--- src/rtl/pe_scan_seq_if.sv ---
// Handshake bundle for pe_scan_seq: request vector in, one index beat out.
// The slave modport is the scan unit; the master modport is whoever feeds
// vectors and consumes beats.
interface pe_scan_seq_if #(
  parameter int WIDTH = 8
);
  localparam int IDXW = $clog2(WIDTH);

  logic             in_valid;
  logic             in_ready;
  logic [WIDTH-1:0] in_vec;
  logic             out_valid;
  logic             out_ready;
  logic [IDXW-1:0]  out_idx;
  logic             out_last;
  logic             out_none;

  modport slave (
    input  in_valid,
    input  in_vec,
    input  out_ready,
    output in_ready,
    output out_valid,
    output out_idx,
    output out_last,
    output out_none
  );

  modport master (
    output in_valid,
    output in_vec,
    output out_ready,
    input  in_ready,
    input  out_valid,
    input  out_idx,
    input  out_last,
    input  out_none
  );
endinterface

--- src/rtl/pe_scan_seq.sv ---
// pe_scan_seq: sequential priority encoder / bit-scan unit.
// Captures a WIDTH-bit request vector and emits the index of every set bit,
// highest index first, one beat per output handshake; the final beat is
// flagged with out_last and an all-zero vector yields one beat with out_none.
// All outputs come straight from flops: the next values are precomputed from
// the next-state pending vector, so no input reaches an output in the same
// cycle.
// Optional macro PE_FLUSH_EN adds a flush input that abandons the current
// vector (priority over capture and output handshake).
module pe_scan_seq #(
  parameter int WIDTH = 8
) (
  input logic clk,
  input logic rst_n,
`ifdef PE_FLUSH_EN
  input logic flush,
`endif
  pe_scan_seq_if.slave bus
);

  localparam int IDXW = $clog2(WIDTH);
  localparam logic [WIDTH-1:0] ZERO_VEC = {WIDTH{1'b0}};
  localparam logic [WIDTH-1:0] ONE_VEC  = {{(WIDTH-1){1'b0}}, 1'b1};

  typedef enum logic {
    ST_IDLE = 1'b0,
    ST_SCAN = 1'b1
  } state_t;

  // Position of the highest set bit; 0 for an all-zero vector.
  function automatic logic [IDXW-1:0] highest_set(input logic [WIDTH-1:0] v);
    logic [IDXW-1:0] r;
    r = {IDXW{1'b0}};
    for (int i = 0; i < WIDTH; i++) begin
      if (v[i]) begin
        r = i[IDXW-1:0];
      end else begin
        r = r;
      end
    end
    return r;
  endfunction

  // True when the vector has zero or one bit set (clearing lowest set bit leaves nothing).
  function automatic logic at_most_one(input logic [WIDTH-1:0] v);
    return ((v & (v - ONE_VEC)) == ZERO_VEC);
  endfunction

  state_t           state_q,     state_d;
  logic [WIDTH-1:0] pending_q,   pending_d;
  logic             none_q,      none_d;
  logic             in_ready_q,  in_ready_d;
  logic             out_valid_q, out_valid_d;
  logic [IDXW-1:0]  out_idx_q,   out_idx_d;
  logic             out_last_q,  out_last_d;
  logic             out_none_q,  out_none_d;

  // Next-state logic plus precomputation of the next registered outputs.
  always_comb begin
    state_d   = state_q;
    pending_d = pending_q;
    none_d    = none_q;

    case (state_q)
      ST_IDLE: begin
        if (bus.in_valid) begin
          pending_d = bus.in_vec;
          none_d    = (bus.in_vec == ZERO_VEC);
          state_d   = ST_SCAN;
        end else begin
          state_d   = ST_IDLE;
        end
      end
      ST_SCAN: begin
        if (bus.out_ready) begin
          // out_idx_q always names the highest pending bit (or 0 when empty).
          pending_d = pending_q & ~(ONE_VEC << out_idx_q);
          if (out_last_q) begin
            state_d = ST_IDLE;
          end else begin
            state_d = ST_SCAN;
          end
        end else begin
          state_d = ST_SCAN;
        end
      end
      default: begin
        state_d   = ST_IDLE;
        pending_d = ZERO_VEC;
        none_d    = 1'b0;
      end
    endcase

`ifdef PE_FLUSH_EN
    if (flush) begin
      state_d   = ST_IDLE;
      pending_d = ZERO_VEC;
      none_d    = 1'b0;
    end else begin
      state_d   = state_d;
    end
`endif

    // pending_d is always zero when heading to IDLE, so out_idx_d is 0 there.
    in_ready_d  = (state_d == ST_IDLE);
    out_valid_d = (state_d == ST_SCAN);
    out_idx_d   = highest_set(pending_d);
    out_last_d  = (state_d == ST_SCAN) && at_most_one(pending_d);
    out_none_d  = (state_d == ST_SCAN) && none_d;
  end

  // FSM state, pending vector and all registered outputs.
  always_ff @(posedge clk or negedge rst_n) begin
    if (!rst_n) begin
      state_q     <= ST_IDLE;
      pending_q   <= ZERO_VEC;
      none_q      <= 1'b0;
      in_ready_q  <= 1'b1;
      out_valid_q <= 1'b0;
      out_idx_q   <= {IDXW{1'b0}};
      out_last_q  <= 1'b0;
      out_none_q  <= 1'b0;
    end else begin
      state_q     <= state_d;
      pending_q   <= pending_d;
      none_q      <= none_d;
      in_ready_q  <= in_ready_d;
      out_valid_q <= out_valid_d;
      out_idx_q   <= out_idx_d;
      out_last_q  <= out_last_d;
      out_none_q  <= out_none_d;
    end
  end

  assign bus.in_ready  = in_ready_q;
  assign bus.out_valid = out_valid_q;
  assign bus.out_idx   = out_idx_q;
  assign bus.out_last  = out_last_q;
  assign bus.out_none  = out_none_q;

endmodule

--- src/flat_wrapper.sv ---
// flat-port wrapper written by rule: the top's interface ports become plain ports
module pe_scan_seq_flat 
#(
  parameter int WIDTH = 8
)
  (clk, rst_n, bus_in_valid, bus_in_vec, bus_out_ready, bus_in_ready, bus_out_valid, bus_out_idx, bus_out_last, bus_out_none);
  pe_scan_seq_if #(.WIDTH(WIDTH)) bus_i ();
  input logic clk;
  input logic rst_n;
  input wire logic [$bits(bus_i.in_valid)-1:0] bus_in_valid;
  input wire logic [$bits(bus_i.in_vec)-1:0] bus_in_vec;
  input wire logic [$bits(bus_i.out_ready)-1:0] bus_out_ready;
  output wire logic [$bits(bus_i.in_ready)-1:0] bus_in_ready;
  output wire logic [$bits(bus_i.out_valid)-1:0] bus_out_valid;
  output wire logic [$bits(bus_i.out_idx)-1:0] bus_out_idx;
  output wire logic [$bits(bus_i.out_last)-1:0] bus_out_last;
  output wire logic [$bits(bus_i.out_none)-1:0] bus_out_none;
  assign bus_i.in_valid = bus_in_valid;
  assign bus_i.in_vec = bus_in_vec;
  assign bus_i.out_ready = bus_out_ready;
  assign bus_in_ready = bus_i.in_ready;
  assign bus_out_valid = bus_i.out_valid;
  assign bus_out_idx = bus_i.out_idx;
  assign bus_out_last = bus_i.out_last;
  assign bus_out_none = bus_i.out_none;
  pe_scan_seq #(.WIDTH(WIDTH)) u_core (.clk(clk), .rst_n(rst_n), .bus(bus_i));
endmodule
--- config.mk ---
export PLATFORM = ihp-sg13g2
export DESIGN_NAME = pe_scan_seq_flat
export DESIGN_NICKNAME = d
export VERILOG_FILES = /design/src/rtl/pe_scan_seq_if.sv /design/src/rtl/pe_scan_seq.sv /design/src/flat_wrapper.sv
export SDC_FILE = /design/constraint.sdc
export NUM_CORES = 1
export LEC_CHECK = 0
export ABC_CLOCK_PERIOD_IN_PS = 1400
export BUFFER_PORTS_ARGS = -buffer_cell sg13g2_buf_1
export CELL_PAD_IN_SITES_DETAIL_PLACEMENT = 1
export CELL_PAD_IN_SITES_GLOBAL_PLACEMENT = 1
export CORE_MARGIN = 22
export CORE_UTILIZATION = 30
export CTS_BUF_LIST = sg13g2_buf_4
export CTS_CLUSTER_SIZE = 8
export DETAILED_ROUTE_END_ITERATION = 8
export GPL_TIMING_DRIVEN = 0
export PLACE_DENSITY_LB_ADDON = 0.1
export SETUP_SLACK_MARGIN = 0.05
export SLEW_MARGIN = 10
export SYNTH_ARGS = -nofsm -noshare
export SYNTH_HDL_FRONTEND = slang
export SYNTH_SLANG_ARGS = --single-unit
--- constraint.sdc ---
create_clock -name clk -period 1.4 [get_ports clk]
set_input_delay 0.07 -clock clk [delete_from_list [all_inputs] [get_ports clk]]
set_output_delay 0.07 -clock clk [all_outputs]
set_load 0.005 [all_outputs]
==> flow_summary.ini, run 1 <==
[drt]
detail-route-antenna-nets = 0
drtIter0Drc = 39
routed_wirelength_um = 3390
via_per_inst = 5.74
firstDrtPassIters = 3
drc = 0
vias = 735
wl_per_cell_um = 26.5

[clocking]
clkLatencyLatePin_ns = 0.19
cts_tree = built
clock_path_buffers = 2
cts_inserted_buffers = 5
cts.clk_slew.worst_paths_ns = 0.04
clkSinkCount = 16
cts_root_buffer = buf_4
h-tree-depth = 2

[floorplanning]
nWellTaps = 0
start_util_pct = 31.8
dieArea_um2 = 13400
fp-row-count = 18
die_height_um = 116
io_pins = 19
core_area_um2 = 4870
die_w_um = 116

[timing]
worst_pin_slew_ns = 0.237
fmax_mhz = 787
relSlewSlack_pct = 90.5
rsz0062_at_grt = false
drv_fanout = 0
slew_viol_final = 0
clock_skew_ns = 0.00402
fin_crit_sh_pct = 90.8
hold_ws_ns = 0.121
setup_tns_ns = 0
fin_crit_ns = 1.27
finalSetupViolCount = 0
hold_viol_final = 0

[grt]
track_usage_pct = 3.76
grt_pass1_vias = 786
grt_first_pass_wirelength_um = 5260
grt_max_degree = 9
gr-total-overflow = 0
antenna_found_initial = 0

[placement]
gp_congestion = 0.486
dp.cells = 110
hpwlAfterDp_um = 2620
place.port_buffers = 17
placed_area_um2 = 1690

[synth]
synth_cell_types = 24
synth_area_um2 = 1550
ys.warnings.count = 1
ys_ff_latch = 16
syn_area_per_cell_um2 = 17.2
seq_area_frac_synth_pct = 50.6
synth_fp_nets = 102
syn_inst = 90

[cells_and_area]
layout_commonest_cell = buf_1
final_cell_mix = buf_1 (30), dfrbpq_1 (15), nand2_1 (14)
layoutNonFillerInstCount = 128
fin_nets = 142
design_area_um2 = 1870
n_antenna_cell = 0
drive_above_1_share_pct = 14.8
area_delta_synth_final_pct = 21.0

[setup_path]
critPathLaunchType = flop
crit_slowest_cell = dfrbpq_2
cp_max_fo = 5
crit_top_cell = buf_2
arrival_ns = 1.32
crit_path_max_incr_delay_ns = 0.21
worstPathCellList = buf_2, nor2b_2, mux2_1, o21ai_1, buf_2, buf_1, nand2_1, a21o_1, a221oi_1
cp-end-kind = flop
reg2reg_from = u_core.state_q$_DFF_PN0_
required_ns = 1.45
crit_start = u_core.state_q$_DFF_PN0_
crit_type = reg2reg

[power]
swShare_pct = 29.4
power.leakage_nw = 184
powerDensity_nw_per_um2 = 996
seqPwrFrac_pct = 50.7
p_int_w = 0.00132
p_switching_w = 0.000549
ir_worst_vdd_mv = 4.40
p_total_w = 0.00187
power_frac_clock_pct = 12.6
combPwrFrac_pct = 36.7

[min_path]
worstHoldPathType = in2reg
min_from = bus_in_vec[5]

[status]
outcome = finished clean

[job]
maxCapViolCount = 0
## worst max-delay path: cells and delay by family (launching register included)
family / cells / cell delay (ns)
AO/OA/AOI/OAI: 3 / 0.29
buffers and inverters: 3 / 0.28
flip-flops: 1 / 0.21
multiplexers: 1 / 0.19
AND/OR/NAND/NOR: 2 / 0.15
## stage by stage
| stage | setup slack, ns | utilization (%) |
|---|---|---|
| final | 0.129 | 38.5 |
| after global routing | 0.0565 | 38.5 |
| after CTS | 0.0623 | 37.2 |
| after detailed placement | -0.129 | 34.8 |
| after global placement | 0.00321 | 34.4 |
| after floorplan | 0.189 | - |
## routing by layer
metal   global-route usage, %  part of all wire (%)  vias up  wire [um]
Metal1                      -                     -      399          -
Metal2                   9.89                    59      334       1990
Metal3                   5.67                    41        2       1400
Metal4                      0                 0.088        0          3
Metal5                      0                     0        -          0
## cell usage after synthesis, drive strengths merged
| cell | n | area share (%) |
|---|---|---|
| nor2b | 2 | 1.4 |
| a221oi | 1 | 0.94 |
| nand2 | 14 | 6.6 |
| mux2 | 8 | 9.8 |
| and3 | 2 | 1.6 |
| nor4 | 2 | 1.4 |
| buf | 1 | 2.9 |
| nand3 | 2 | 1.2 |
| inv | 10 | 3.9 |
| a21oi | 3 | 1.8 |
| nand2b | 2 | 1.2 |
| o21ai | 13 | 7.6 |
| nor2 | 2 | 0.94 |
| a22oi | 1 | 0.70 |
| dfrbpq | 16 | 51 |
| or2 | 1 | 0.70 |
| or3 | 1 | 0.94 |
| nor3 | 2 | 1.2 |
| a21o | 2 | 1.6 |
| and2 | 4 | 2.3 |
| nand4 | 1 | 0.70 |
## what timing repair did
action                     CTS  global route
setup endpoints to repair    1             1
pin swaps                    3             0
hold buffers                 0             0
setup buffers                5             8
gates resized for setup      2             2
## kinds of logic (layout without fill, tap and decap cells)
family / after synthesis / count (layout) / synth area share [%]
multiplexers: 8 / 8 / 9.84
buffers and inverters: 11 / 49 / 6.79
AO/OA/AOI/OAI: 20 / 20 / 12.6
flip-flops: 16 / 16 / 50.6
AND/OR/NAND/NOR: 35 / 35 / 20.1
## final timing paths
path                                                  to  slack (ns)  cells after the start
setup / recovery           u_core.bus.out_last$_DFF_PN0_        0.13                      9
hold / removal                   u_core.none_q$_DFF_PN0_        0.12                      4
setup reg to reg           u_core.bus.out_last$_DFF_PN0_        0.13                      9
hold reg to reg                  u_core.none_q$_DFF_PN0_        0.31                      2
max in group asynchronous  u_core.bus.out_last$_DFF_PN0_        1.03                      2
min in group asynchronous  u_core.pending_q[5]$_DFF_PN0_        0.33                      2
## sequential cells by signal, indices dropped and copies added (netlist names)
name and flops:
u_core.bus.in_ready 1, u_core.bus.out_none 1, u_core.state_q 1, u_core.none_q 1, u_core.bus.out_idx 3, u_core.pending_q 8
u_core.bus.out_last 1
## power by group through the flow
| stage | Clock (W) | Combinational [W] | Sequential (W) |
|---|---|---|---|
| 3_3_place_gp | 0 | 0.000570 | 0.000959 |
| 6_report | 0.000234 | 0.000686 | 0.000947 |
| 2_1_floorplan | 0 | 0.000408 | 0.000937 |
| 4_1_cts | 0.000239 | 0.000633 | 0.000956 |
| 5_1_grt | 0.000261 | 0.000768 | 0.000964 |
| 3_5_place_dp | 0 | 0.000587 | 0.000960 |
## cell type report
cell class | count | area [um^2]
Timing Repair Buffer | 33 | 250
Clock buffer | 5 | 72.6
Buffer | 1 | 45.4
Fill cell | 360 | 2990
Inverter | 10 | 59.9
Sequential cell | 16 | 786
Multi-Input combinational cell | 63 | 660
No activity file was read; power rests on OpenSTA's default activity.
==> run 2, diff against run 1 <==
--- a/config.mk
+++ b/config.mk
@@ -7,7 +7,7 @@
 export LEC_CHECK = 0
 export ABC_CLOCK_PERIOD_IN_PS = 1400
 export BUFFER_PORTS_ARGS = -buffer_cell sg13g2_buf_1
-export CELL_PAD_IN_SITES_DETAIL_PLACEMENT = 1
+export CELL_PAD_IN_SITES_DETAIL_PLACEMENT = 0
 export CELL_PAD_IN_SITES_GLOBAL_PLACEMENT = 1
 export CORE_MARGIN = 22
 export CORE_UTILIZATION = 30
==> flow_summary.ini, run 2 (synthesized netlist as in run 1, its figures left out) <==
[floorplanning]
die_height_um = 116
nWellTaps = 0
dieArea_um2 = 13400
io_pins = 19
die_w_um = 116
start_util_pct = 31.8
fp-row-count = 18
core_area_um2 = 4870

[drt]
detail-route-antenna-nets = 0
drc = 0
drtIter0Drc = 45
vias = 717
routed_wirelength_um = 3170
wl_metal3_um = 1350
wl_metal4_um = 18
firstDrtPassIters = 4
metal2_length_um = 1800
wl_per_cell_um = 25.1
via_per_inst = 5.69

[timing]
drv_fanout = 0
finalSetupViolCount = 0
fin_crit_sh_pct = 90.4
rsz0062_at_grt = true
clock_skew_ns = 0.00498
worst_pin_slew_ns = 0.234
setup_ws_ns = 0.135
relSlewSlack_pct = 90.7
fmax_mhz = 790
fin_crit_ns = 1.27
hold_viol_final = 0
slew_viol_final = 0

[power]
power_frac_clock_pct = 12.9
p_switching_w = 0.000529
seqPwrFrac_pct = 51.5
powerDensity_nw_per_um2 = 988
swShare_pct = 28.7
combPwrFrac_pct = 35.6
power.leakage_nw = 191
ir_worst_vdd_mv = 7.68
p_int_w = 0.00131

[job]
maxCapViolCount = 0

[min_path]
worstHoldPathType = in2reg
min_from = bus_in_vec[5]
min_to = u_core.none_q$_DFF_PN0_
min_path_cells = 4

[cells_and_area]
n_antenna_cell = 0
largest_reg_flops = 8
fin_nets = 140
layout_commonest_cell = buf_1
top_register = u_core.pending_q
drive_above_1_share_pct = 15.1
design_area_um2 = 1860
final_cell_mix = buf_1 (28), nand2_1 (14), dfrbpq_1 (14)
area_delta_synth_final_pct = 20.1

[setup_path]
r2r_cells = 9
worstPathCellList = buf_2, nor2b_2, mux2_1, o21ai_1, buf_2, buf_1, o21ai_1, a21o_1, a221oi_1
required_ns = 1.45
crit_type = reg2reg
r2r_slack_ns = 0.13
arrival_ns = 1.31
reg2reg_from = u_core.state_q$_DFF_PN0_
critPathLaunchType = flop
cp-end-kind = flop
path_buf_inv = 3
cp_max_fo = 5
crit_family = compound AO/OA/AOI/OAI gates
crit_slowest_cell = dfrbpq_2
crit_path_max_incr_delay_ns = 0.21
rr_endpoint = u_core.bus.out_last$_DFF_PN0_

[placement]
place.port_buffers = 17
gp_congestion = 0.486
hpwlAfterDp_um = 2490
pre_cts_ws_ns = -0.155
placed_area_um2 = 1690

[clocking]
cts_tree = built
h-tree-depth = 2
clock_path_buffers = 2
cts_inserted_buffers = 5
cts_root_buffer = buf_4
cts.clk_slew.worst_paths_ns = 0.04
hold_buffers = 0
clkSinkCount = 16
clkLatencyLatePin_ns = 0.19

[grt]
track_usage_pct = 3.54
antenna_found_initial = 0
grt_first_pass_wirelength_um = 4970
gr-total-overflow = 0
grt_max_degree = 9
grt_pass1_vias = 768

[status]
outcome = finished clean
==> run 2: changes by cell type in the layout (fill, tap and decap cells not counted), sizes merged <==
cell  change
buf       -2
==> run 2: per-stage QoR <==
| stage | total power (W) | hold WS, ns | util [%] | cells | setup TNS (ns) |
|---|---|---|---|---|---|
| floorplan | 0.00134 | 0.167 | - | 90 | 0 |
| global placement | 0.00153 | 0.297 | 34.4 | 107 | 0 |
| detailed placement | 0.00154 | 0.293 | 34.8 | 110 | -0.155 |
| CTS | 0.00183 | 0.128 | 37.3 | 121 | 0 |
| global route | 0.00198 | 0.138 | 38.3 | 126 | -0.000882 |
| finish | 0.00184 | 0.132 | 38.3 | 126 | 0 |
==> run 2: how the worst max path moves through the flow <==
| stage | startpoint | end | cells past startpoint |
|---|---|---|---|
| 2_1_floorplan | u_core.state_q$_DFF_PN0_ | u_core.bus.out_last$_DFF_PN0_ | 6 |
| 3_3_place_gp | u_core.state_q$_DFF_PN0_ | u_core.bus.out_last$_DFF_PN0_ | 6 |
| 3_5_place_dp | u_core.state_q$_DFF_PN0_ | u_core.bus.out_last$_DFF_PN0_ | 7 |
| 4_1_cts | u_core.state_q$_DFF_PN0_ | u_core.bus.out_last$_DFF_PN0_ | 8 |
| 5_1_grt | u_core.state_q$_DFF_PN0_ | u_core.bus.out_last$_DFF_PN0_ | 8 |
| 6_report | u_core.state_q$_DFF_PN0_ | u_core.bus.out_last$_DFF_PN0_ | 9 |
==> run 2: what timing repair did <==
item | CTS | global route
gates resized for setup | 2 | 3
setup buffers | 6 | 5
pin swaps | 3 | 2
setup endpoints to repair | 2 | 1
==> run 2: worst min-delay path, cell delays in order <==
cell and delay (ns):
buf_1 0.06, nor4_1 0.04, nand3_1 0.04, o21ai_1 0.06
==> run 2: cell type report <==
class / instances / area [um^2]
inverters: 10 / 59.9
multi-input cells: 63 / 660
repair buffers: 31 / 236
plain buffers: 1 / 45.4
flip-flops and latches: 16 / 787
fillers: 338 / 3000
clock buffers: 5 / 72.6
==> run 2: power by group through the flow <==
stage | clock [W] | sequential (W) | combinational (W)
after floorplan | 0 | 0.000937 | 0.000408
after global placement | 0 | 0.000959 | 0.000570
after detailed placement | 0 | 0.000960 | 0.000579
after CTS | 0.000244 | 0.000946 | 0.000635
after global routing | 0.000263 | 0.000965 | 0.000750
final | 0.000238 | 0.000948 | 0.000654
==> run 2: routing by layer <==
layer | part of all wire [%] | global-route usage [%]
Metal3 | 42 | 5.54
Metal2 | 57 | 9.06
Metal5 | 0 | 0
Metal4 | 0.57 | 0
==> run 3, diff against run 2 <==
--- a/config.mk
+++ b/config.mk
@@ -7,13 +7,14 @@
 export LEC_CHECK = 0
 export ABC_CLOCK_PERIOD_IN_PS = 1400
 export BUFFER_PORTS_ARGS = -buffer_cell sg13g2_buf_1
-export CELL_PAD_IN_SITES_DETAIL_PLACEMENT = 0
-export CELL_PAD_IN_SITES_GLOBAL_PLACEMENT = 1
+export CELL_PAD_IN_SITES_DETAIL_PLACEMENT = 1
+export CELL_PAD_IN_SITES_GLOBAL_PLACEMENT = 2
 export CORE_MARGIN = 22
 export CORE_UTILIZATION = 30
 export CTS_BUF_LIST = sg13g2_buf_4
 export CTS_CLUSTER_SIZE = 8
 export DETAILED_ROUTE_END_ITERATION = 8
+export GPL_ROUTABILITY_DRIVEN = 1
 export GPL_TIMING_DRIVEN = 0
 export PLACE_DENSITY_LB_ADDON = 0.1
 export SETUP_SLACK_MARGIN = 0.05
==> flow_summary.ini, run 3 (synthesized netlist as in run 1, its figures left out) <==
[floorplanning]
nWellTaps = 0
io_pins = 19
die_w_um = 116
core_area_um2 = 4870
dieArea_um2 = 13400
fp-row-count = 18
die_height_um = 116
start_util_pct = 31.8

[drt]
wl_metal3_um = 1450
detail-route-antenna-nets = 0
firstDrtPassIters = 4
wl_metal4_um = 10
drtIter0Drc = 42
vias = 706
drc = 0
metal2_length_um = 1960
via_per_inst = 5.60
wl_per_cell_um = 27.1
routed_wirelength_um = 3420

[placement]
pre_cts_ws_ns = -0.128
place.port_buffers = 17
gp_congestion = 0.481
hpwlAfterDp_um = 2680

[clocking]
clock_path_buffers = 2
cts_root_buffer = buf_4
clkSinkCount = 16
h-tree-depth = 2
clkLatencyLatePin_ns = 0.18
cts.clk_slew.worst_paths_ns = 0.04
cts_tree = built
cts_inserted_buffers = 5

[grt]
track_usage_pct = 3.67
grt_max_degree = 9
gr-total-overflow = 0
grt_first_pass_wirelength_um = 5160
antenna_found_initial = 0
grt_pass1_vias = 770

[timing]
fin_crit_ns = 1.27
drv_fanout = 0
relSlewSlack_pct = 90.2
finalSetupViolCount = 0
slew_viol_final = 0
fin_crit_sh_pct = 91.0
hold_ws_ns = 0.138
rsz0062_at_grt = false
hold_viol_final = 0
worst_pin_slew_ns = 0.246
fmax_mhz = 785
setup_ws_ns = 0.126
clock_skew_ns = 0.00548

[cells_and_area]
drive_above_1_share_pct = 16.7
area_delta_synth_final_pct = 20.3
top_register = u_core.pending_q
n_antenna_cell = 0
largest_reg_flops = 8
n_fill_cell = 360
layout_commonest_cell = buf_1
final_cell_mix = buf_1 (28), nand2_1 (14), o21ai_1 (13), dfrbpq_1 (13), inv_1 (9)
fin_nets = 140

[setup_path]
cp_max_fo = 5
reg2reg_from = u_core.state_q$_DFF_PN0_
arrival_ns = 1.32
critPathLaunchType = flop
crit_start = u_core.state_q$_DFF_PN0_
crit_type = reg2reg
required_ns = 1.44
cp-end-kind = flop
r2r_cells = 8

[min_path]
min_from = bus_in_vec[6]
min_path_cells = 4
worstHoldPathType = in2reg

[status]
outcome = finished clean

[job]
maxCapViolCount = 0

[power]
power.leakage_nw = 184
powerDensity_nw_per_um2 = 1000
ir_worst_vdd_mv = 6.73
[run 3: cell count changes in the layout (fill, tap and decap cells not counted)]
cell,previous run,this run
and3_1,2,1
and3_2,0,1
dfrbpq_1,14,13
dfrbpq_2,2,3
[run 3: layer usage]
layer	track usage, %	part of all wire [%]	vias up
Metal1	-	-	401
Metal2	9.23	57	299
Metal3	5.85	42	6
Metal4	0	0.29	0
Metal5	0	0	-
[run 3: repair_timing]
item                       4_1_cts  5_1_grt
gates resized for setup          2        4
pin swaps                        3        2
setup endpoints to repair        1        1
setup buffers                    5        6
hold buffers                     0        0
[run 3: area by class of cell]
cell class                      count  area, um^2  area share, %
Timing Repair Buffer               31         236           12.7
Sequential cell                    16         789           42.4
Clock buffer                        5        72.6           3.89
Multi-Input combinational cell     63         660           35.4
Buffer                              1        45.4           2.43
Inverter                           10        59.9           3.21
[run 3: power breakdown]
part | total (W) | switching (W) | internal (W)
logic | 0.000673 | 0.000359 | 0.000314
registers | 0.000955 | 0.0000800 | 0.000875
clock network | 0.000235 | 0.000104 | 0.000131
total | 0.00186 | 0.000544 | 0.00132
[run 3: path summary, 6_finish.rpt]
| check | to | slack [ns] |
|---|---|---|
| max reg2reg | u_core.bus.out_last$_DFF_PN0_ | 0.13 |
| min in group asynchronous | u_core.bus.out_idx[1]$_DFF_PN0_ | 0.34 |
| max | u_core.bus.out_last$_DFF_PN0_ | 0.13 |
| min | u_core.none_q$_DFF_PN0_ | 0.14 |
| min reg2reg | u_core.none_q$_DFF_PN0_ | 0.32 |
| max in group asynchronous | u_core.state_q$_DFF_PN0_ | 1.02 |
[run 3: worst max-delay path: stages, from the launching register on]
cell      delay [ns]
dfrbpq_2        0.20
buf_1           0.09
nor2b_2         0.11
mux2_1          0.19
o21ai_1         0.05
buf_2           0.12
and3_1          0.14
o21ai_1         0.08
a221oi_1        0.15
[run 3: stage by stage]
stage | setup TNS (ns) | cell area [um^2] | utilization (%) | power (W) | std cells
2_1_floorplan | 0 | 1550 | - | 0.00134 | 90
3_3_place_gp | 0 | 1670 | 34.4 | 0.00153 | 107
3_5_place_dp | -0.128 | 1690 | 34.8 | 0.00155 | 110
4_1_cts | 0 | 1810 | 37.2 | 0.00183 | 120
5_1_grt | 0 | 1860 | 38.3 | 0.00199 | 126
6_report | 0 | 1860 | 38.3 | 0.00186 | 126
